The PDK used here is IHP SG13G2 with a modified .lib file: the timing, capacitance and power values were changed, while the .lef, .gds and wire RC files are unchanged. All results below are for the modified .lib, and differ from what the original PDK gives.

[src/rtl/spi_pkg.sv]
// Shared SPI definitions: FSM state encoding and default widths, used by the
// shift engine and the SPI register block.
package spi_pkg;

  localparam int SPI_DATA_W = 8;
  localparam int SPI_DIV_W  = 8;

  typedef enum logic {
    IDLE  = 1'b0,
    SHIFT = 1'b1
  } spi_state_e;

  // Width needed to hold a toggle count running from 0 up to 2*data_w.
  function automatic int toggle_cnt_w(input int data_w);
    return $clog2(2 * data_w + 1);
  endfunction

endpackage

[src/rtl/spi_clk_gen.sv]
// Half-period counter and SCLK edge generator. While run is high, it emits one
// strobe every div+1 cycles, alternating leading/trailing, and counts them.
// While run is low, all counters stay at zero, so a new frame always starts
// from a clean count.
module spi_clk_gen
  import spi_pkg::*;
#(
  parameter int DATA_W = SPI_DATA_W,
  parameter int DIV_W  = SPI_DIV_W,
  parameter int CNT_W  = toggle_cnt_w(DATA_W)
) (
  input  logic             clk,
  input  logic             rst,
  input  logic             run,
  input  logic [DIV_W-1:0] div,
  output logic             lead,
  output logic             trail,
  output logic [CNT_W-1:0] toggle_count
);

  logic [DIV_W-1:0] half_cnt;
  logic             tick;

  // The counter wraps at div, so it never exceeds div even when div is all ones.
  assign tick  = run && (half_cnt == div);
  assign lead  = tick && !toggle_count[0];
  assign trail = tick &&  toggle_count[0];

  // Advance the half-period counter and the toggle count while a frame runs.
  always_ff @(posedge clk or posedge rst) begin
    if (rst) begin
      half_cnt     <= '0;
      toggle_count <= '0;
    end else if (!run) begin
      half_cnt     <= '0;
      toggle_count <= '0;
    end else if (tick) begin
      half_cnt     <= '0;
      toggle_count <= toggle_count + CNT_W'(1);
    end else begin
      half_cnt     <= half_cnt + DIV_W'(1);
    end
  end

endmodule

[src/rtl/spi_shift_engine.sv]
// SPI master shift engine: accepts one frame at a time, serialises it on MOSI,
// assembles MISO into rx_data, and supports all four SPI modes, both bit
// orders, a programmable SCLK divider and a synchronous abort.
module spi_shift_engine
  import spi_pkg::*;
#(
  parameter int DATA_W = SPI_DATA_W,
  parameter int DIV_W  = SPI_DIV_W
) (
  input  logic              clk,
  input  logic              rst,
  input  logic [DATA_W-1:0] tx_data,
  input  logic              tx_valid,
  output logic              tx_ready,
  output logic [DATA_W-1:0] rx_data,
  output logic              rx_valid,
  input  logic [DIV_W-1:0]  clk_div,
  input  logic              cpol,
  input  logic              cpha,
  input  logic              lsb_first,
  input  logic              abort,
  output logic              busy,
  output logic              spi_sclk,
  output logic              spi_mosi,
  input  logic              spi_miso
);

  localparam int              CNT_W    = toggle_cnt_w(DATA_W);
  localparam logic [CNT_W-1:0] LAST_TOG = CNT_W'(2 * DATA_W - 1);

  spi_state_e        state;
  spi_state_e        state_next;

  logic [DATA_W-1:0] tx_sr;
  logic [DATA_W-1:0] rx_sr;
  logic [DATA_W-1:0] rx_shifted;
  logic [DIV_W-1:0]  div_l;
  logic              cpol_l;
  logic              cpha_l;
  logic              lsb_l;

  logic              lead;
  logic              trail;
  logic [CNT_W-1:0]  toggle_count;

  logic              run;
  logic              final_edge;
  logic              finish;
  logic              sample;
  logic              advance;

  assign run        = (state == SHIFT);
  assign final_edge = trail && (toggle_count == LAST_TOG);
  assign finish     = final_edge && !abort;

  // toggle_count holds k-1 for the strobe currently firing.
  // With cpha=1 the first bit stays put through the first leading edge; with
  // cpha=0 there is no advance on the closing trailing edge.
  assign sample  = cpha_l ? trail : lead;
  assign advance = cpha_l ? (lead && (toggle_count != '0)) : (trail && !final_edge);

  // Received bits are packed in the same order they were transmitted.
  assign rx_shifted = lsb_l ? {spi_miso, rx_sr[DATA_W-1:1]}
                            : {rx_sr[DATA_W-2:0], spi_miso};

  spi_clk_gen #(
    .DATA_W (DATA_W),
    .DIV_W  (DIV_W),
    .CNT_W  (CNT_W)
  ) u_clk_gen (
    .clk          (clk),
    .rst          (rst),
    .run          (run),
    .div          (div_l),
    .lead         (lead),
    .trail        (trail),
    .toggle_count (toggle_count)
  );

  // FSM state register.
  always_ff @(posedge clk or posedge rst) begin
    if (rst) state <= IDLE;
    else     state <= state_next;
  end

  // Next-state logic: abort wins over frame completion.
  always_comb begin
    state_next = state;
    case (state)
      IDLE:    if (tx_valid) state_next = SHIFT;
      SHIFT:   if (abort || finish) state_next = IDLE;
      default: state_next = IDLE;
    endcase
  end

  // FSM outputs.
  always_comb begin
    tx_ready = (state == IDLE);
    busy     = (state == SHIFT);
  end

  // Datapath: latch the frame and config on accept, then shift on the strobes.
  always_ff @(posedge clk or posedge rst) begin
    if (rst) begin
      tx_sr    <= '0;
      rx_sr    <= '0;
      rx_data  <= '0;
      rx_valid <= 1'b0;
      div_l    <= '0;
      cpol_l   <= 1'b0;
      cpha_l   <= 1'b0;
      lsb_l    <= 1'b0;
      spi_sclk <= 1'b0;
      spi_mosi <= 1'b0;
    end else begin
      rx_valid <= 1'b0;
      case (state)
        IDLE: begin
          spi_sclk <= cpol;
          if (tx_valid) begin
            div_l    <= clk_div;
            cpol_l   <= cpol;
            cpha_l   <= cpha;
            lsb_l    <= lsb_first;
            rx_sr    <= '0;
            spi_mosi <= lsb_first ? tx_data[0] : tx_data[DATA_W-1];
            tx_sr    <= lsb_first ? (tx_data >> 1) : (tx_data << 1);
          end
        end
        SHIFT: begin
          if (abort) begin
            spi_sclk <= cpol_l;
          end else begin
            if (lead || trail) spi_sclk <= ~spi_sclk;
            if (sample) rx_sr <= rx_shifted;
            if (advance) begin
              spi_mosi <= lsb_l ? tx_sr[0] : tx_sr[DATA_W-1];
              tx_sr    <= lsb_l ? (tx_sr >> 1) : (tx_sr << 1);
            end
            if (final_edge) begin
              rx_data  <= sample ? rx_shifted : rx_sr;
              rx_valid <= 1'b1;
            end
          end
        end
        default: spi_sclk <= cpol_l;
      endcase
    end
  end

endmodule
[config.mk]
export PLATFORM = ihp-sg13g2
export DESIGN_NAME = spi_shift_engine
export DESIGN_NICKNAME = d
export VERILOG_FILES = /design/src/rtl/spi_pkg.sv /design/src/rtl/spi_clk_gen.sv /design/src/rtl/spi_shift_engine.sv
export SDC_FILE = /design/constraint.sdc
export NUM_CORES = 1
export LEC_CHECK = 0
export BUFFER_PORTS_ARGS = -buffer_cell sg13g2_buf_2
export CAP_MARGIN = 10
export CORE_ASPECT_RATIO = 1.25
export CORE_MARGIN = 24
export CORE_UTILIZATION = 48
export DETAILED_ROUTE_END_ITERATION = 10
export HOLD_SLACK_MARGIN = 0.03
export LIB_FILES = /design/modified/sg13g2_stdcell_typ_1p20V_25C.lib
export PLACE_DENSITY = 0.73
export SYNTH_ARGS = -nofsm -noshare
export SYNTH_HDL_FRONTEND = slang
export SYNTH_SLANG_ARGS = --single-unit
[constraint.sdc]
create_clock -name clk -period 2.3 [get_ports clk]
set_input_delay 0.23 -clock clk [delete_from_list [all_inputs] [get_ports clk]]
set_output_delay 0.23 -clock clk [all_outputs]
set_load 0.1 [all_outputs]
[ihp-sg13g2_excerpts/config.mk]
# Some lines of ihp-sg13g2/config.mk
# A value set with ?= is a default, which the design's own settings replace.
export DONT_USE_CELLS += \
sg13g2_lgcp_1 \
sg13g2_sighold \
sg13g2_slgcp_1 \
sg13g2_dfrbp_2
export IO_PLACER_V ?= Metal2
export IO_PLACER_H ?= Metal3
export CORE_MARGIN ?= 17.5
export PLACE_DENSITY ?= 0.65
export MIN_ROUTING_LAYER    ?= Metal2
export MAX_ROUTING_LAYER    ?= Metal5
[ihp-sg13g2_excerpts/tech.lef]
# Some lines of ihp-sg13g2/lef/sg13g2_tech.lef
LAYER Metal1
  TYPE ROUTING ;
  DIRECTION HORIZONTAL ;
  PITCH 0.42 ;
  WIDTH 0.16 ;
END Metal1
LAYER Metal2
  TYPE ROUTING ;
  DIRECTION VERTICAL ;
  PITCH 0.48 ;
  WIDTH 0.20 ;
END Metal2
LAYER Metal3
  TYPE ROUTING ;
  DIRECTION HORIZONTAL ;
  PITCH 0.42 ;
  WIDTH 0.20 ;
END Metal3
LAYER Metal4
  TYPE ROUTING ;
  DIRECTION VERTICAL ;
  PITCH 0.48 ;
  WIDTH 0.20 ;
END Metal4
LAYER Metal5
  TYPE ROUTING ;
  DIRECTION HORIZONTAL ;
  PITCH 0.42 ;
  WIDTH 0.20 ;
END Metal5
# Some lines of ihp-sg13g2/lef/sg13g2_stdcell.lef
SITE CoreSite
  CLASS CORE ;
  SIZE 0.48 BY 3.78 ;
END CoreSite
[ihp-sg13g2_excerpts/setRC.tcl]
# Some lines of ihp-sg13g2/setRC.tcl
# kohm/um and pF/um, for estimates until the routed wires are extracted.
set_layer_rc -layer Metal2 -resistance 2.53519E-03 -capacitance 1.69121E-04
set_layer_rc -layer Metal3 -resistance 1.54329E-03 -capacitance 1.82832E-04
set_layer_rc -layer Metal4 -resistance 6.31424E-04 -capacitance 1.66454E-04
set_layer_rc -layer Metal5 -resistance 6.84051E-04 -capacitance 8.57431E-05
set_wire_rc -signal -resistance 2.07259E-03 -capacitance 1.73072E-04
set_wire_rc -clock -resistance 2.48603E-03 -capacitance 1.44812E-04
[ihp-sg13g2_excerpts/modified/cells.lib]
/* Modified .lib (not the original IHP SG13G2 values) */
/* An excerpt, not the whole library; the values are the modified ones that the flow read. It holds,
   for a selection of cell families, the type with the most total area after synthesis (run 1). Some
   cells of the worst setup path after layout (run 1) are included. Delay tables are given for some
   arcs of that path, cut to the rows and columns near its slews and loads. Of an arc's conditions,
   only those that set its delay on the path are kept. The other tables are samples, cut to their
   first index points. Everything else is left out. */
/* /design/modified/sg13g2_stdcell_typ_1p20V_25C.lib (modified) */
library (sg13g2_stdcell_typ_1p20V_25C) {
  delay_model : table_lookup;
  capacitive_load_unit (1,pf);
  leakage_power_unit : "1pW";
  time_unit : "1ns";
  voltage_unit : "1V";
  nom_voltage : 1.2;
  power_lut_template (POWER_7x7ds1) {
    variable_1 : input_transition_time;
    variable_2 : total_output_net_capacitance;
  }
  lu_table_template (TIMING_DELAY_7x7ds1) {
    variable_1 : input_net_transition;
    variable_2 : total_output_net_capacitance;
  }
  power_lut_template (passive_POWER_7x1ds1) {
    variable_1 : input_transition_time;
  }
  cell (sg13g2_a21oi_1) {
    area : 9.072;
    cell_leakage_power : 64.1071;
    pin (Y) {
      direction : "output";
      function : "!((A1*A2)+B1)";
      max_capacitance : 0.3;
      timing () {
        related_pin : "A1";
        timing_sense : negative_unate;
        timing_type : combinational;
        cell_rise (TIMING_DELAY_7x7ds1) {
          index_1 ("0.0186, 0.0966");
          index_2 ("0.001, 0.0234, 0.039");
          values ( \
            "0.0469102, 0.178703, 0.268736", \
            "0.0726478, 0.211162, 0.301619" \
          );
        }
      }
    }
    pin (A1) {
      direction : "input";
      capacitance : 0.0037674;
    }
    pin (A2) {
      direction : "input";
      capacitance : 0.00381186;
    }
    pin (B1) {
      direction : "input";
      capacitance : 0.00359786;
    }
  }
  cell (sg13g2_and2_1) {
    area : 9.072;
    cell_leakage_power : 88.0704;
    pin (X) {
      direction : "output";
      function : "(A*B)";
      max_capacitance : 0.3;
    }
    pin (A) {
      direction : "input";
      capacitance : 0.00335618;
    }
    pin (B) {
      direction : "input";
      capacitance : 0.00334768;
    }
  }
  cell (sg13g2_and4_1) {
    area : 14.5152;
    pin (X) {
      direction : "output";
      function : "(A*B*C*D)";
      max_capacitance : 0.3;
      timing () {
        related_pin : "A";
        timing_sense : positive_unate;
        timing_type : combinational;
        cell_rise (TIMING_DELAY_7x7ds1) {
          index_1 ("0.0966, 0.174, 0.3294, 0.6408");
          index_2 ("0.039, 0.0648, 0.108");
          values ( \
            "0.308377, 0.390351, 0.525956", \
            "0.337514, 0.41974, 0.555545", \
            "0.381959, 0.464404, 0.600637", \
            "0.449029, 0.530915, 0.666378" \
          );
        }
      }
    }
    pin (A) {
      direction : "input";
      capacitance : 0.0031281;
    }
    pin (B) {
      direction : "input";
      capacitance : 0.00329444;
    }
    pin (C) {
      direction : "input";
      capacitance : 0.00328837;
    }
    pin (D) {
      direction : "input";
      capacitance : 0.00329888;
    }
  }
  cell (sg13g2_buf_1) {
    area : 7.2576;
    cell_leakage_power : 73.9124;
    pin (X) {
      direction : "output";
      function : "A";
      max_capacitance : 0.3;
      timing () {
        related_pin : "A";
        timing_sense : positive_unate;
        timing_type : combinational;
        cell_fall (TIMING_DELAY_7x7ds1) {
          index_1 ("0.174, 0.3294");
          index_2 ("0.039, 0.0648");
          values ( \
            "0.242197, 0.31246", \
            "0.280053, 0.350395" \
          );
        }
      }
    }
    pin (A) {
      direction : "input";
      capacitance : 0.00269343;
    }
  }
  cell (sg13g2_dfrbpq_1) {
    area : 48.9888;
    cell_leakage_power : 495.201;
    pin (Q) {
      direction : "output";
      function : "IQ";
      max_capacitance : 0.3;
      timing () {
        related_pin : "CLK";
        timing_sense : non_unate;
        timing_type : rising_edge;
        cell_fall (TIMING_DELAY_7x7ds1) {
          index_1 ("0.0186, 0.0966");
          index_2 ("0.001, 0.0234");
          values ( \
            "0.225256, 0.305312", \
            "0.280165, 0.360405" \
          );
        }
      }
    }
    pin (CLK) {
      direction : "input";
      capacitance : 0.00296356;
      internal_power () {
        rise_power (passive_POWER_7x1ds1) {
          index_1 ("0.0186, 0.0966, 0.174");
          values ( \
            "0.0107154, 0.0103407, 0.0103663" \
          );
        }
      }
    }
    pin (D) {
      direction : "input";
      capacitance : 0.00151899;
    }
    pin (RESET_B) {
      direction : "input";
      capacitance : 0.00544273;
    }
    ff (IQ,IQN) {
      clear : "RESET_B'";
      clocked_on : "CLK";
      next_state : "D";
    }
  }
  cell (sg13g2_inv_1) {
    area : 5.4432;
    cell_leakage_power : 54.8128;
    pin (Y) {
      direction : "output";
      function : "!(A)";
      max_capacitance : 0.3;
      timing () {
        related_pin : "A";
        timing_sense : negative_unate;
        timing_type : combinational;
        cell_rise (TIMING_DELAY_7x7ds1) {
          index_1 ("0.0186, 0.0966");
          index_2 ("0.001, 0.0234");
          values ( \
            "0.0298188, 0.123101", \
            "0.0577584, 0.1847" \
          );
        }
      }
    }
    pin (A) {
      direction : "input";
      capacitance : 0.00355564;
    }
  }
  cell (sg13g2_mux2_1) {
    area : 18.144;
    cell_leakage_power : 133.023;
    pin (X) {
      direction : "output";
      function : "(!S*A0)+(S*A1)";
      max_capacitance : 0.3;
      timing () {
        related_pin : "S";
        timing_sense : negative_unate;
        timing_type : combinational;
        when : "(A0 * !A1)";
        cell_rise (TIMING_DELAY_7x7ds1) {
          index_1 ("0.174, 0.3294");
          index_2 ("0.001, 0.0234");
          values ( \
            "0.149224, 0.210226", \
            "0.175092, 0.23615" \
          );
        }
      }
      internal_power () {
        related_pin : "S";
        rise_power (POWER_7x7ds1) {
          index_1 ("0.0186, 0.0966");
          index_2 ("0.001, 0.0234, 0.039");
          values ( \
            "0.0102568, 0.0106868, 0.0107179", \
            "0.0101535, 0.0105618, 0.0106278" \
          );
        }
      }
    }
    pin (A0) {
      direction : "input";
      capacitance : 0.00291958;
    }
    pin (A1) {
      direction : "input";
      capacitance : 0.00302884;
    }
    pin (S) {
      direction : "input";
      capacitance : 0.00530283;
    }
  }
  cell (sg13g2_nand2b_1) {
    area : 9.072;
    cell_leakage_power : 129.904;
    pin (Y) {
      direction : "output";
      function : "!(!A_N*B)";
      max_capacitance : 0.3;
    }
    pin (A_N) {
      direction : "input";
      capacitance : 0.00257851;
    }
    pin (B) {
      direction : "input";
      capacitance : 0.00347918;
    }
  }
  cell (sg13g2_nand4_1) {
    area : 10.8864;
    pin (Y) {
      direction : "output";
      function : "!(A*B*C*D)";
      max_capacitance : 0.3;
      timing () {
        related_pin : "B";
        timing_sense : negative_unate;
        timing_type : combinational;
        cell_fall (TIMING_DELAY_7x7ds1) {
          index_1 ("0.174, 0.3294, 0.6408");
          index_2 ("0.001, 0.0234");
          values ( \
            "0.122468, 0.330291", \
            "0.150698, 0.388838", \
            "0.19043, 0.486" \
          );
        }
      }
    }
    pin (A) {
      direction : "input";
      capacitance : 0.00330168;
    }
    pin (B) {
      direction : "input";
      capacitance : 0.00346189;
    }
    pin (C) {
      direction : "input";
      capacitance : 0.00348343;
    }
    pin (D) {
      direction : "input";
      capacitance : 0.00344924;
    }
  }
  cell (sg13g2_nor2_1) {
    area : 7.2576;
    cell_leakage_power : 80.4358;
    pin (Y) {
      direction : "output";
      function : "!(A+B)";
      max_capacitance : 0.3;
      internal_power () {
        related_pin : "B";
        rise_power (POWER_7x7ds1) {
          index_1 ("0.0186, 0.0966, 0.174");
          index_2 ("0.001, 0.0234");
          values ( \
            "0.00180351, 0.00214083", \
            "0.00173615, 0.00193633", \
            "0.00186057, 0.00191847" \
          );
        }
      }
    }
    pin (A) {
      direction : "input";
      capacitance : 0.00328393;
    }
    pin (B) {
      direction : "input";
      capacitance : 0.00315258;
    }
  }
  cell (sg13g2_nor3_1) {
    area : 9.072;
    pin (Y) {
      direction : "output";
      function : "!(A+B+C)";
      max_capacitance : 0.3;
      timing () {
        related_pin : "B";
        timing_sense : negative_unate;
        timing_type : combinational;
        cell_rise (TIMING_DELAY_7x7ds1) {
          index_1 ("0.0186, 0.0966");
          index_2 ("0.001, 0.0234");
          values ( \
            "0.0756085, 0.286375", \
            "0.102272, 0.316828" \
          );
        }
      }
    }
    pin (A) {
      direction : "input";
      capacitance : 0.00325186;
    }
    pin (B) {
      direction : "input";
      capacitance : 0.00326404;
    }
    pin (C) {
      direction : "input";
      capacitance : 0.00313066;
    }
  }
  cell (sg13g2_o21ai_1) {
    area : 9.072;
    cell_leakage_power : 70.9184;
    pin (Y) {
      direction : "output";
      function : "!((A1+A2)*B1)";
      max_capacitance : 0.3;
      timing () {
        related_pin : "A1";
        timing_sense : negative_unate;
        timing_type : combinational;
        cell_rise (TIMING_DELAY_7x7ds1) {
          index_1 ("0.0186, 0.0966, 0.174");
          index_2 ("0.001, 0.0234, 0.039");
          values ( \
            "0.0842203, 0.28177, 0.41704", \
            "0.120139, 0.3226, 0.458227", \
            "0.143494, 0.357544, 0.493667" \
          );
        }
      }
    }
    pin (A1) {
      direction : "input";
      capacitance : 0.003911;
    }
    pin (A2) {
      direction : "input";
      capacitance : 0.0038751;
    }
    pin (B1) {
      direction : "input";
      capacitance : 0.00372317;
    }
  }
  cell (sg13g2_or4_1) {
    area : 14.5152;
    cell_leakage_power : 127.832;
    pin (X) {
      direction : "output";
      function : "(A+B+C+D)";
      max_capacitance : 0.3;
      timing () {
        related_pin : "A";
        timing_sense : positive_unate;
        timing_type : combinational;
        cell_rise (TIMING_DELAY_7x7ds1) {
          index_1 ("0.0186, 0.0966, 0.174");
          index_2 ("0.001, 0.0234");
          values ( \
            "0.0722785, 0.146794", \
            "0.118374, 0.192726", \
            "0.150227, 0.225901" \
          );
        }
      }
    }
    pin (A) {
      direction : "input";
      capacitance : 0.00263961;
    }
    pin (B) {
      direction : "input";
      capacitance : 0.00254709;
    }
    pin (C) {
      direction : "input";
      capacitance : 0.00251368;
    }
    pin (D) {
      direction : "input";
      capacitance : 0.00242994;
    }
  }
  cell (sg13g2_xor2_1) {
    area : 14.5152;
    cell_leakage_power : 114.587;
    pin (X) {
      direction : "output";
      function : "(A^B)";
      max_capacitance : 0.3;
      timing () {
        related_pin : "A";
        timing_sense : positive_unate;
        timing_type : combinational;
        when : "!B";
        cell_fall (TIMING_DELAY_7x7ds1) {
          index_1 ("0.0186, 0.0966, 0.174, 0.3294");
          index_2 ("0.001, 0.0234, 0.039");
          values ( \
            "0.101682, 0.17306, 0.214141", \
            "0.135235, 0.20779, 0.249074", \
            "0.157787, 0.232351, 0.27392", \
            "0.189652, 0.268409, 0.310569" \
          );
        }
      }
    }
    pin (A) {
      direction : "input";
      capacitance : 0.00608999;
    }
    pin (B) {
      direction : "input";
      capacitance : 0.00544375;
    }
  }
}
# results with the modified .lib
# Word level (Yosys, flattened, before mapping)
# Index checks and enable logic that the tools add are counted.
[classes]
addsub = 2
n_eq_ne = 7
mux = 32
bitwise = 3
reduce_logical = 17
[ops]
columns = ["cell", "count"]
rows = [
  ["two-way mux 8 bit", 11],
  ["one-hot mux 8 bit (2 select lines)", 2],
  ["two-way mux 1 bit", 14],
  ["two-way mux 5 bit", 2],
  ["adder 8 x 1 -> 8 bit, second input constant", 1],
  ["equality test 8 bit", 1],
  ["logical AND 1 bit", 7],
  ["one-hot mux 1 bit (2 select lines)", 3],
  ["AND reduction 3 bit", 2],
  ["adder 5 x 1 -> 5 bit, second input constant", 1],
  ["equality test 5 x 4 -> 1 bit, second input constant", 1],
  ["nonzero test 5 bit", 1],
  ["!= test 2 x 1 -> 1 bit, second input constant", 2],
  ["!= test 2 bit, second input constant", 2],
  ["AND reduction 2 bit", 2],
  ["zero test 1 bit", 3],
  ["!= test 3 x 2 -> 1 bit, second input constant", 1],
  ["inverter 1 bit", 3],
  ["logical OR 1 bit", 2],
]
[totals]
regBits = 52
input_bits = 24
out_inout_bits = 13

# Longest topological paths before layout
# Gate-level depths: netlist (run 1).
[depth]
word_depth = 10
ltp_mapped = 8
mapped_depth_nobuf = 5

# By module
# Synthesis (run 1) repeated with hierarchy kept, for this count alone.
[hier_totals]
cells_unflattened = 247
hier_area_um2 = 4893.1
[by_module_without_submodules]
columns = ["mod", "instances", "cells_per_inst", "area_each_um2", "seq_area_each_um2"]
rows = [
  ["spi_shift_engine", 1, 173, 3595.8, 1910.6],
  ["spi_clk_gen", 1, 74, 1297.3, 636.9],
]

# Worst setup path after synthesis (run 1)
# No wires, ideal clock.
[synth_timing]
kind = "register to register"
from = "register state, in the netlist busy"
to = "register spi_mosi"
setup_time_ns = 0.184
arrival_time_ns = 2.075
t_required_ns = 2.116
path_slack_ns = 0.041
path_stages_with_launch = 8
n_path_buf = 2
path_cell_list = "dfrbpq_1 > buf_8 > inv_8 > nor4_2 > nand4_1 > o21ai_1 > buf_2 > mux2_1"
[synth_lines]
columns = ["element", "line_no", "source"]
rows = [
  ["start: declaration", "spi_shift_engine.sv:31", "spi_state_e state;"],
  ["start signal: assignment", "spi_shift_engine.sv:83", "else state <= state_next;"],
  ["inverter 1 bit (no source line) *", "--", ""],
  ["named net tx_ready", "spi_shift_engine.sv:14", "output logic tx_ready,"],
  ["!= test 2 bit (no source line)", "--", ""],
  ["AND reduction 3 bit (no source line)", "--", ""],
  ["end signal: assignment", "spi_shift_engine.sv:126", "spi_mosi <= lsb_first ? tx_data[0] : tx_data[DATA_W-1];"],
  ["end signal: assignment", "spi_shift_engine.sv:137", "spi_mosi <= lsb_l ? tx_sr[0] : tx_sr[DATA_W-1];"],
  ["end: declaration", "spi_shift_engine.sv:24", "output logic spi_mosi,"],
]
# Mark *: on every way through the listed nets, which the timed path passes. The rest lies on a longest branch.
# A chain may end at the register's enable or synchronous reset.

# Worst setup path after layout (run 1)
[layout_timing]
from = "register u_clk_gen.half_cnt[5]"
to = "register rx_data[0]"
[layout_via]
elab_chain_len = 5
[layout_rtl]
columns = ["element", "line_no", "source"]
rows = [
  ["start: declaration", "spi_clk_gen.sv:21", "logic [DIV_W-1:0] half_cnt;"],
  ["start signal: assignment", "spi_clk_gen.sv:41", "half_cnt <= half_cnt + DIV_W'(1);"],
  ["equality test 8 bit *", "spi_clk_gen.sv:25", "assign tick = run && (half_cnt == div);"],
  ["logical AND 1 bit *", "spi_clk_gen.sv:25", ""],
  ["logical AND 1 bit (on tied branches)", "spi_clk_gen.sv:26, spi_clk_gen.sv:27", ""],
  ["two-way mux 1 bit or logical AND 1 bit (tied branches)", "spi_shift_engine.sv:59, spi_shift_engine.sv:53", ""],
  ["two-way mux 8 bit or AND reduction 3 bit (tied branches)", "--", ""],
  ["end signal: assignment", "spi_shift_engine.sv:141", "rx_data <= sample ? rx_shifted : rx_sr;"],
  ["end: declaration", "spi_shift_engine.sv:15", "output logic [DATA_W-1:0] rx_data,"],
]
# Mark *: on every way between the ends. The rest lies on a longest branch, timed or not.

# The excerpt's cells in the synthesized netlist (run 1)
[synth_cells_by_type]
columns = ["lib_cell", "count", "area_um2"]
rows = [
  ["dfrbpq_1", 52, 2547.4],
  ["mux2_1", 58, 1052.4],
  ["nor2_1", 22, 159.7],
  ["o21ai_1", 16, 145.2],
  ["xor2_1", 9, 130.6],
  ["a21oi_1", 10, 90.7],
  ["nand2b_1", 9, 81.6],
  ["buf_1", 10, 72.6],
  ["nand4_1", 6, 65.3],
  ["inv_1", 9, 49.0],
  ["and2_1", 5, 45.4],
  ["nor3_1", 2, 18.1],
  ["and4_1", 1, 14.5],
  ["or4_1", 1, 14.5],
  ["other types (13)", 47, 488.0],
  ["all cells", 257, 4975.0],
]

# Worst setup path after layout (run 1), arc by arc
# Extracted parasitics: loads include the wires, and delays are computed at the effective capacitance, not at the whole load.
[layout_path_start]
kind = "register to register"
launch_clk_at_ns = 0.3031
[layout_path_arcs]
columns = ["lib_cell", "arc", "edge_in_out", "input_wire_delay_ns", "input_transition_ns", "fanout", "load_pF", "cell_delay_ns"]
rows = [
  ["dfrbpq_1", "CLK->Q", "rise->fall", 0.0000, 0.0568, 4, 0.0219, 0.3268],
  ["xor2_1", "A->X", "fall->fall", 0.0001, 0.1092, 1, 0.0040, 0.1487],
  ["nor3_1", "B->Y", "fall->rise", 0.0000, 0.0663, 2, 0.0119, 0.1953],
  ["and4_1", "A->X", "rise->rise", 0.0002, 0.1940, 7, 0.0397, 0.3452],
  ["nand4_1", "B->Y", "rise->fall", 0.0002, 0.1992, 2, 0.0136, 0.2471],
  ["buf_1", "A->X", "fall->fall", 0.0001, 0.2133, 8, 0.0547, 0.2934],
  ["mux2_1", "S->X", "fall->rise", 0.0018, 0.2128, 1, 0.0027, 0.1603],
]
[layout_capture]
arrival_time_ns = 2.0224
t_required_ns = 2.4446
path_slack_ns = 0.4222

# results with the modified .lib
==> results of run 1 <==
[registers in the layout (all words and copies together) (netlist names)]
signal	count
rx_sr	8
lsb_l	1
rx_data	8
cpha_l	1
tx_sr	8
cpol_l	1
spi_mosi	1
rx_valid	1
spi_sclk	1
u_clk_gen.toggle_count	5
u_clk_gen.half_cnt	8
busy	1
div_l	8
[per-stage QoR]
stage                     utilization [%]  hold WS (ns)  power [W]  instances  cell area (um2)
after floorplan                         -         0.360    0.00176        257             4980
after CTS                            55.4         0.109    0.00227        315             5510
after detailed placement             53.8         0.400    0.00185        302             5350
after global placement               53.8         0.396    0.00184        302             5350
after global routing                 55.4        0.0954    0.00235        315             5510
final                                55.4         0.123    0.00226        315             5510
[kinds of logic (layout without fill, tap and decap cells)]
group                     after synthesis  count (layout)  share of synthesized area, %
buffers and inverters                  25              83                          4.01
and+or+nand+nor                        80              80                          14.3
DFF                                    52              52                          51.2
xor gates and xnor gates               14              14                          4.08
AOI/OAI and AO/OA                      28              28                          5.25
muxes                                  58              58                          21.2
[worst max-delay path: cells and delay by family, from the launching register on]
kind          cells  cell delay, ns
buf+inv           1            0.29
mux               1            0.16
flops             1            0.33
simple gates      3            0.80
xor+xnor          1            0.15
[worst max-delay path by stage]
stage               slack [ns]                             from                endpoint  depth (start not counted)
floorplan                 0.04                   busy$_DFF_PP0_    spi_mosi$_DFFE_PP0P_                          7
global placement          0.50  u_clk_gen.half_cnt[5]$_DFF_PP0_  rx_data[0]$_DFFE_PP0P_                          6
detailed placement        0.45  u_clk_gen.half_cnt[5]$_DFF_PP0_    rx_sr[4]$_DFFE_PP0P_                          5
CTS                       0.42  u_clk_gen.half_cnt[5]$_DFF_PP0_  rx_data[0]$_DFFE_PP0P_                          6
global route              0.27  u_clk_gen.half_cnt[5]$_DFF_PP0_    rx_sr[1]$_DFFE_PP0P_                          5
finish                    0.42  u_clk_gen.half_cnt[5]$_DFF_PP0_  rx_data[0]$_DFFE_PP0P_                          6
[metal layers]
metal | share of wire [%] | wire length, um
Metal5 | 0.44 | 34
Metal2 | 54 | 4200
Metal3 | 44 | 3440
Metal4 | 1.4 | 112
[layout make-up]
class | instances | area, um2 | area share (%)
Multi-Input combinational cell | 180 | 2230 | 40.4
Sequential cell | 52 | 2550 | 46.2
Timing Repair Buffer | 60 | 504 | 9.15
Inverter | 10 | 67.1 | 1.22
Clock buffer | 13 | 167 | 3.03
[layout by cell type (no fill, tap or decap)]
cell type and count:
mux2_1 58, dfrbpq_1 52, buf_2 42, nor2_1 22
buf_1 22, o21ai_1 16, nor2b_1 14, nand2_1 10
a21oi_1 10, xor2_1 9, inv_1 9, nand2b_1 9
buf_4 9, nand3_1 6, nand4_1 6, xnor2_1 5
and2_1 5, nor3_1 2, inv_8 1, nor4_2 1
a221oi_1 1, and4_1 1, nand3b_1 1, nor4_1 1
or4_1 1, a22oi_1 1, or3_1 1
[where the power goes]
part / switching (W) / internal, W / total (W)
clock: 0.000197 / 0.000231 / 0.000429
sequential: 0.0000677 / 0.00133 / 0.00140
combinational: 0.000211 / 0.000219 / 0.000429
==> metrics.cfg, run 1 <==
[run_status]
outcome = finished, final reports clean

[pwr]
p_leak_nw = 250
powerDensity_nw_per_um2 = 409
vdd_drop_max_uv = 2760

[sta]
fmax_mhz = 533
relSlewSlack_pct = 80.0
drv_slew = 0
rsz0062_at_grt = false
worst_pin_slew_ns = 0.501
setup_violations = 0
hold_viol = 0
drv_fanout = 0
min_period_over_period_pct = 81.6
fin_crit_ns = 1.88
fin_worst_skew_ns = 0.00600
layout_setup_ws_ns = 0.422
fin_tns_setup_ns = 0

[placement]
place_ws_ns = 0.454
dp_hpwl_um = 6090
portBuffers = 36
place_congestion = 0.508

[setup_path]
reg2reg_slack_ns = 0.42
crit_required_ns = 2.44
cp.arrival_ns = 2.02
critPathLaunchType = register
path_cells = xor2_1 -> nor3_1 -> and4_1 -> nand4_1 -> buf_1 -> mux2_1
critPathMaxFanout = 8
crit_slowest_cell = and4_1
reg2regPathDepth = 6
endpoint_kind = register
rr_startpoint = u_clk_gen.half_cnt[5]$_DFF_PP0_
path_class = register to register
r2r-end = rx_data[0]$_DFFE_PP0P_
slowest_delay_ns = 0.35

[die]
dieArea_um2 = 22500
start_util_pct = 50.0
ios = 37
taps = 0
core_area_um2 = 9940
dieWidth_um = 139
die_h_um = 162
rows = 29

[synthesis]
synth.distinct_cells = 27
postSynthCellCount = 257
ys_seq_area_share_pct = 51.2
syn_nets = 281
synthFlopType = dfrbpq_1
postSynthRegisterBits = 52
syn_area_um2 = 4980
synth_top_cell_by_area = dfrbpq_1
synthDominantCellAreaShare_pct = 51.2
synth_common_cells = 58 x mux2_1, 52 x dfrbpq_1, 22 x nor2_1
synth.most_common_cell = mux2_1
avgSynthCellArea_um2 = 19.4
synthTopCellsByArea = dfrbpq_1 51%, mux2_1 21%, nor2_1 3.2%
yosysWarnings = 1

[routing]
firstDrtPassIters = 4
drc = 0
avgViaCountPerCell = 6.10
wl_per_cell_um = 24.7
postRouteAntennaNets = 0
totalWireLength_um = 7780
vias = 1923
drtIter0Drc = 73

[global_routing]
use_metal3_pct = 7.69
grt_usage_pct = 4.99
grt_pass1_wl_um = 12800
grtUsagemetal2_pct = 12.9
grt.overflow.total = 0
grt_max_degree = 9
grtUsagemetal4_pct = 0
grt_antenna_before_repair = 0
grt_pass1_vias = 2093
grt.busiest_layer = Metal2

[flow_run]
drv_cap = 0

[cells_and_area]
num_antenna_cells = 0
syn2layout_area_growth_pct = 10.8
drive_above_1_share_pct = 16.8
nets = 337
n_fill_cell = 546

[clocking]
cts_root_buffer = buf_4
cts_resized = 0
postCtsSetupBuffers = 0
clk_path_buf_depth = 2
cts_tree = built
clk_latency_ns = 0.31
cts.clk_slew.worst_paths_ns = 0.06
hold_buffers = 0
htree_levels = 3
cts_made_buffers = 9
numClockSinks = 52

[hold_path]
min_to = div_l[0]$_DFFE_PP0P_
whs_path_depth = 2
hp-class = input port to register
holdCritStartpoint = clk_div[0]

Note: power is estimated with default switching activity, not from simulation.
==> run 2, diff against run 1 <==
- ABC_AREA: default -> 1
- PLACE_DENSITY: 0.73 -> 0.76
- clock period: 2.3 -> 1.6 ns (I/O delays scaled with it)
# results with the modified .lib
==> run 2 against run 1 <==
Combinational power is 51% higher. Global-route usage increased by 0.79 points. Highest routed layer is now Metal4. Count of clock-buffer cells in the layout unchanged. The run now ends with negative setup slack unresolved. Non-clock buffer count up 27. Hold slack got worse by 0.064 ns. Sequential power is 44% higher.
==> metrics.cfg, run 2 <==
[synthesis]
synth_common_cells = 88 x nand2_1, 54 x nand3_1, 52 x dfrbpq_1
synth.distinct_cells = 25
synthDominantCellAreaShare_pct = 51.4
synthFlopType = dfrbpq_1
yosysWarnings = 1
syn_area_um2 = 4950
avgSynthCellArea_um2 = 14.6
synthTopCellsByArea = dfrbpq_1 51%, nand2_1 13%, nand3_1 9.9%
syn_nets = 364
ys_seq_area_share_pct = 51.4
synth.most_common_cell = nand2_1
postSynthRegisterBits = 52
synth_top_cell_by_area = dfrbpq_1
postSynthCellCount = 340

[setup_path]
cp.arrival_ns = 1.77
reg2reg_slack_ns = -0.02
critPathMaxFanout = 6
r2r-end = tx_sr[5]$_DFFE_PP0P_
path_class = register to register
rr_startpoint = u_clk_gen.half_cnt[5]$_DFF_PP0_
reg2regPathDepth = 10
crit_required_ns = 1.75
critPathLaunchType = register
endpoint_kind = register

[pwr]
p_clk_share_pct = 19.3
power.switching_w = 0.000769
comb_power_share_pct = 19.7
p_int_w = 0.00252
vdd_drop_max_uv = 6440
swShare_pct = 23.4
powerDensity_nw_per_um2 = 542
seqPwrFrac_pct = 61.0
p_leak_nw = 230
p_total_w = 0.00329

[cells_and_area]
final_cell_mix = 60 x nand2_1, 54 x nand3_1, 46 x buf_2
drive_above_1_share_pct = 27.3
n_fill_cell = 534
syn2layout_area_growth_pct = 22.7
finish.instance_area_um2 = 6080
final_common_cell = nand2_1
nets = 454
num_antenna_cells = 0

[sta]
min_period_over_period_pct = 101
fmax_mhz = 616
fin_tns_setup_ns = -0.209
fin_crit_ns = 1.62
layout_setup_ws_ns = -0.0229
timing.hold.ws_ns = 0.0592
drv_slew = 0
drv_fanout = 0
rsz0062_at_grt = true
worst_pin_slew_ns = 0.385
relSlewSlack_pct = 84.7
fin_worst_skew_ns = 0.00932
hold_viol = 0
setup_violations = 18

[die]
ios = 37
die_h_um = 162
core_area_um2 = 9940
taps = 0
start_util_pct = 49.8
rows = 29
dieWidth_um = 139
dieArea_um2 = 22400

[hold_path]
hp-class = input port to register
min_to = div_l[2]$_DFFE_PP0P_
holdCritStartpoint = clk_div[2]
whs_path_depth = 2

[global_routing]
grt_usage_pct = 5.78
grt_antenna_before_repair = 0
grt_max_degree = 9
grt_pass1_wl_um = 14800
grt_pass1_vias = 2525
grt.overflow.total = 0

[clocking]
clk_path_buf_depth = 2
htree_levels = 3
numClockSinks = 52
cts_made_buffers = 9
cts_root_buffer = buf_4
cts.clk_slew.worst_paths_ns = 0.06
clk_latency_ns = 0.31
cts_tree = built

[routing]
avgViaCountPerCell = 5.83
drtIter0Drc = 209
drc = 0
totalWireLength_um = 9180
firstDrtPassIters = 4
postRouteAntennaNets = 0
wl_per_cell_um = 21.3
vias = 2520

[placement]
place_congestion = 0.492
placedInstanceArea_um2 = 5600
place_ws_ns = -0.0269
portBuffers = 36
dp_hpwl_um = 7140

[run_status]
outcome = finished with violations
violations = negative setup slack

[flow_run]
drv_cap = 0

==> run 2: cell types whose count changed in the layout (fill, tap and decap cells not counted), moves of 10 or more <==
cell / previous run / this run
mux2_1: 58 / 8
nor2_1: 22 / 33
nor3_1: 2 / 12
nand3_1: 6 / 54
buf_1: 22 / 33
nand2_2: 0 / 28
o21ai_1: 16 / 5
nor2b_1: 14 / 3
inv_1: 9 / 22
nand2_1: 10 / 60
==> run 2: worst max path at each step <==
stage / start / to / slack, ns
floorplan: busy$_DFF_PP0_ / rx_data[0]$_DFFE_PP0P_ / -0.45
global placement: div_l[2]$_DFFE_PP0P_ / tx_sr[5]$_DFFE_PP0P_ / 0.03
detailed placement: u_clk_gen.half_cnt[7]$_DFF_PP0_ / tx_sr[0]$_DFFE_PP0P_ / -0.03
CTS: u_clk_gen.half_cnt[0]$_DFF_PP0_ / u_clk_gen.half_cnt[7]$_DFF_PP0_ / 0.0009
global route: div_l[4]$_DFFE_PP0P_ / rx_sr[2]$_DFFE_PP0P_ / -0.18
finish: u_clk_gen.half_cnt[5]$_DFF_PP0_ / tx_sr[5]$_DFFE_PP0P_ / -0.02
==> run 2: through the flow <==
step / util (%) / cells
2_1_floorplan: - / 340
4_1_cts: 58.7 / 426
3_5_place_dp: 56.3 / 409
6_report: 61.1 / 432
3_3_place_gp: 56.3 / 409
5_1_grt: 61.1 / 432
==> run 2: cells by family (layout without fill, tap and decap cells) <==
logic type | count (synthesis) | in the layout | synth area share [%]
and+or+nand+nor | 206 | 206 | 33.5
DFF | 52 | 52 | 51.4
buffers and inverters | 41 | 133 | 5.20
AOI/OAI and AO/OA | 29 | 29 | 5.75
muxes | 8 | 8 | 2.93
xor gates and xnor gates | 4 | 4 | 1.17
==> run 2: layer usage <==
metal | share of wire, % | track usage [%] | routed length, um
Metal2 | 52 | 14.6 | 4730
Metal3 | 44 | 9.06 | 4060
Metal4 | 4.3 | 0.123 | 391
Metal5 | 0 | 0 | 0
==> run 2: power by group through the flow <==
stage / sequential [W] / combinational (W) / clock (W)
final: 0.00201 / 0.000647 / 0.000636
after global routing: 0.00202 / 0.000700 / 0.000700
after floorplan: 0.00207 / 0.000341 / 0
after global placement: 0.00202 / 0.000558 / 0
after CTS: 0.00200 / 0.000585 / 0.000646
after detailed placement: 0.00202 / 0.000571 / 0
==> run 2: critical path: stages, from the launching register on <==
cell and delay, ns:
dfrbpq_1 0.33, xnor2_1 0.17, nand2_2 0.09, nor2_2 0.10, buf_2 0.14, nand4_1 0.12
nand3_1 0.16, nand2_2 0.13, buf_8 0.14, nand2_2 0.03, nand2_1 0.05
==> run 2: final cells by class <==
class | instances | area (um2) | area share [%]
clock buffer | 13 | 167 | 2.75
inverter | 33 | 225 | 3.70
sequential | 52 | 2560 | 42.1
timing repair buffer | 87 | 849 | 14.0
multi-input combinational | 247 | 2280 | 37.5
==> run 2: what timing repair did <==
| item | in CTS | in global routing |
|---|---|---|
| endpoints found under the setup margin | 12 | 38 |
| setup buffers | 5 | 1 |
| hold buffers | 0 | 5 |
| endpoints found under the hold margin | 0 | 5 |
| pin swaps | 7 | 10 |
| gates resized for setup | 12 | 38 |
==> run 3, diff against run 2 <==
- CORE_UTILIZATION: 48 -> 50
- PLACE_DENSITY: 0.76 -> 0.79
- TNS_END_PERCENT: default -> 30
# results with the modified .lib
==> run 3 against run 2 <==
The run still ends with negative setup slack unresolved. Register-to-register slack barely moved. Worst setup slack got worse by 0.012 ns. Maximum frequency fell by 0.74%. Non-clock buffer count rose by 2. Hold slack got worse by 0.0021 ns. Power fell by 1.0%.
==> metrics.cfg, run 3 (same netlist as run 2, synthesis figures left out) <==
[run_status]
outcome = finished with violations
violations = negative setup slack

[routing]
avgViaCountPerCell = 5.82
drtIter0Drc = 176
vias = 2542
totalWireLength_um = 9390
postRouteAntennaNets = 0
firstDrtPassIters = 4
drc = 0
wl_per_cell_um = 21.5

[setup_path]
critPathMaxFanout = 8
path_class = register to register
endpoint_kind = register
crit_required_ns = 1.73
reg2reg_slack_ns = -0.03
reg2regPathDepth = 12
rr_startpoint = div_l[1]$_DFFE_PP0P_
critPathLaunchType = register
cp.arrival_ns = 1.76
r2r-end = rx_data[4]$_DFFE_PP0P_

[pwr]
p_total_w = 0.00326
powerDensity_nw_per_um2 = 540
vdd_drop_max_uv = 11300
p_leak_nw = 202

[die]
die_h_um = 159
taps = 0
start_util_pct = 52.7
rows = 28
ios = 37
dieWidth_um = 137
dieArea_um2 = 21800
core_area_um2 = 9400

[clocking]
cts_root_buffer = buf_4
numClockSinks = 52
cts.clk_slew.worst_paths_ns = 0.06
htree_levels = 3
clk_path_buf_depth = 2
cts_tree = built
clk_latency_ns = 0.31
cts_made_buffers = 9

[global_routing]
grt_antenna_before_repair = 0
grt_max_degree = 9
grt_usage_pct = 5.85
grt_pass1_wl_um = 14900
grt_pass1_vias = 2468
grt.overflow.total = 0

[sta]
drv_slew = 0
rsz0062_at_grt = true
fin_crit_ns = 1.63
layout_setup_ws_ns = -0.0350
fin_worst_skew_ns = 0.0147
relSlewSlack_pct = 84.8
worst_pin_slew_ns = 0.380
fmax_mhz = 612
min_period_over_period_pct = 102
drv_fanout = 0
setup_violations = 4
fin_tns_setup_ns = -0.0573
hold_viol = 0
timing.hold.ws_ns = 0.0571

[cells_and_area]
num_antenna_cells = 0
final_core_util_pct = 64.3
final_cell_mix = 80 x nand2_1, 54 x nand3_1, 47 x buf_2
fin_cells = 437
syn2layout_area_growth_pct = 21.9
nets = 456
drive_above_1_share_pct = 23.1
final_common_cell = nand2_1

[placement]
dp_hpwl_um = 7240
place_congestion = 0.472
portBuffers = 36
placedCellCount = 409

[flow_run]
drv_cap = 0

[hold_path]
hp-class = input port to register
whs_path_depth = 2
min_to = div_l[5]$_DFFE_PP0P_
holdCritStartpoint = clk_div[5]

[run 3: cell types whose count changed in the layout (fill, tap and decap cells not counted), sizes merged]
| cell | before | now |
|---|---|---|
| buf | 95 | 101 |
| dlygate4sd3 | 5 | 4 |
[run 3: cell type report]
| type | instances | area [um2] |
|---|---|---|
| Clock buffer | 16 | 189 |
| Fill cell | 500 | 3360 |
| Inverter | 33 | 225 |
| Multi-Input combinational cell | 247 | 2210 |
| Sequential cell | 52 | 2570 |
| Timing Repair Buffer | 89 | 855 |
[run 3: power breakdown]
part	total (W)	switching, W	internal [W]
sequential	0.00200	0.0000924	0.00191
combinational	0.000602	0.000349	0.000253
clock	0.000657	0.000297	0.000360
[run 3: timing repair]
| item | CTS | global route |
|---|---|---|
| hold endpoints to repair | 1 | 3 |
| resized for setup | 9 | 21 |
| setup buffers | 4 | 4 |
| pin swaps | 9 | 9 |
| endpoints found under the setup margin | 21 | 37 |
| cloned | 0 | 0 |
| hold buffers | 1 | 3 |
[run 3: how the worst max path moves through the flow]
stage                               startpoint                     end  depth (start not counted)
after floorplan                 busy$_DFF_PP0_  rx_data[0]$_DFFE_PP0P_                         11
final                     div_l[1]$_DFFE_PP0P_  rx_data[4]$_DFFE_PP0P_                         12
after CTS                       busy$_DFF_PP0_  rx_data[4]$_DFFE_PP0P_                         11
after global routing      div_l[1]$_DFFE_PP0P_  rx_data[4]$_DFFE_PP0P_                         12
after detailed placement  div_l[4]$_DFFE_PP0P_  rx_data[4]$_DFFE_PP0P_                         13
after global placement    div_l[4]$_DFFE_PP0P_    tx_sr[4]$_DFFE_PP0P_                         12
[run 3: critical path: stages (launching register included)]
cell	delay, ns
dfrbpq_2	0.31
inv_4	0.06
nor2_1	0.05
nor2_1	0.07
nand3_1	0.10
nor2b_2	0.10
nand3_1	0.19
inv_2	0.10
nand2_2	0.06
nor2_2	0.10
buf_8	0.15
nand3_1	0.10
nand2_1	0.07
[run 3: layer usage]
layer	global-route usage, %	up-vias	routed length [um]
Metal5	0	-	0
Metal4	0	0	386
Metal3	8.41	75	3900
Metal2	15.8	1115	5110
Metal1	-	1352	-
[run 3: stage by stage]
stage | area [um2] | setup slack (ns)
final | 6040 | -0.0350
after global routing | 6040 | -0.163
after detailed placement | 5620 | -0.0392
after CTS | 5890 | -0.0117
after floorplan | 4970 | -0.445
after global placement | 5620 | 0.0469
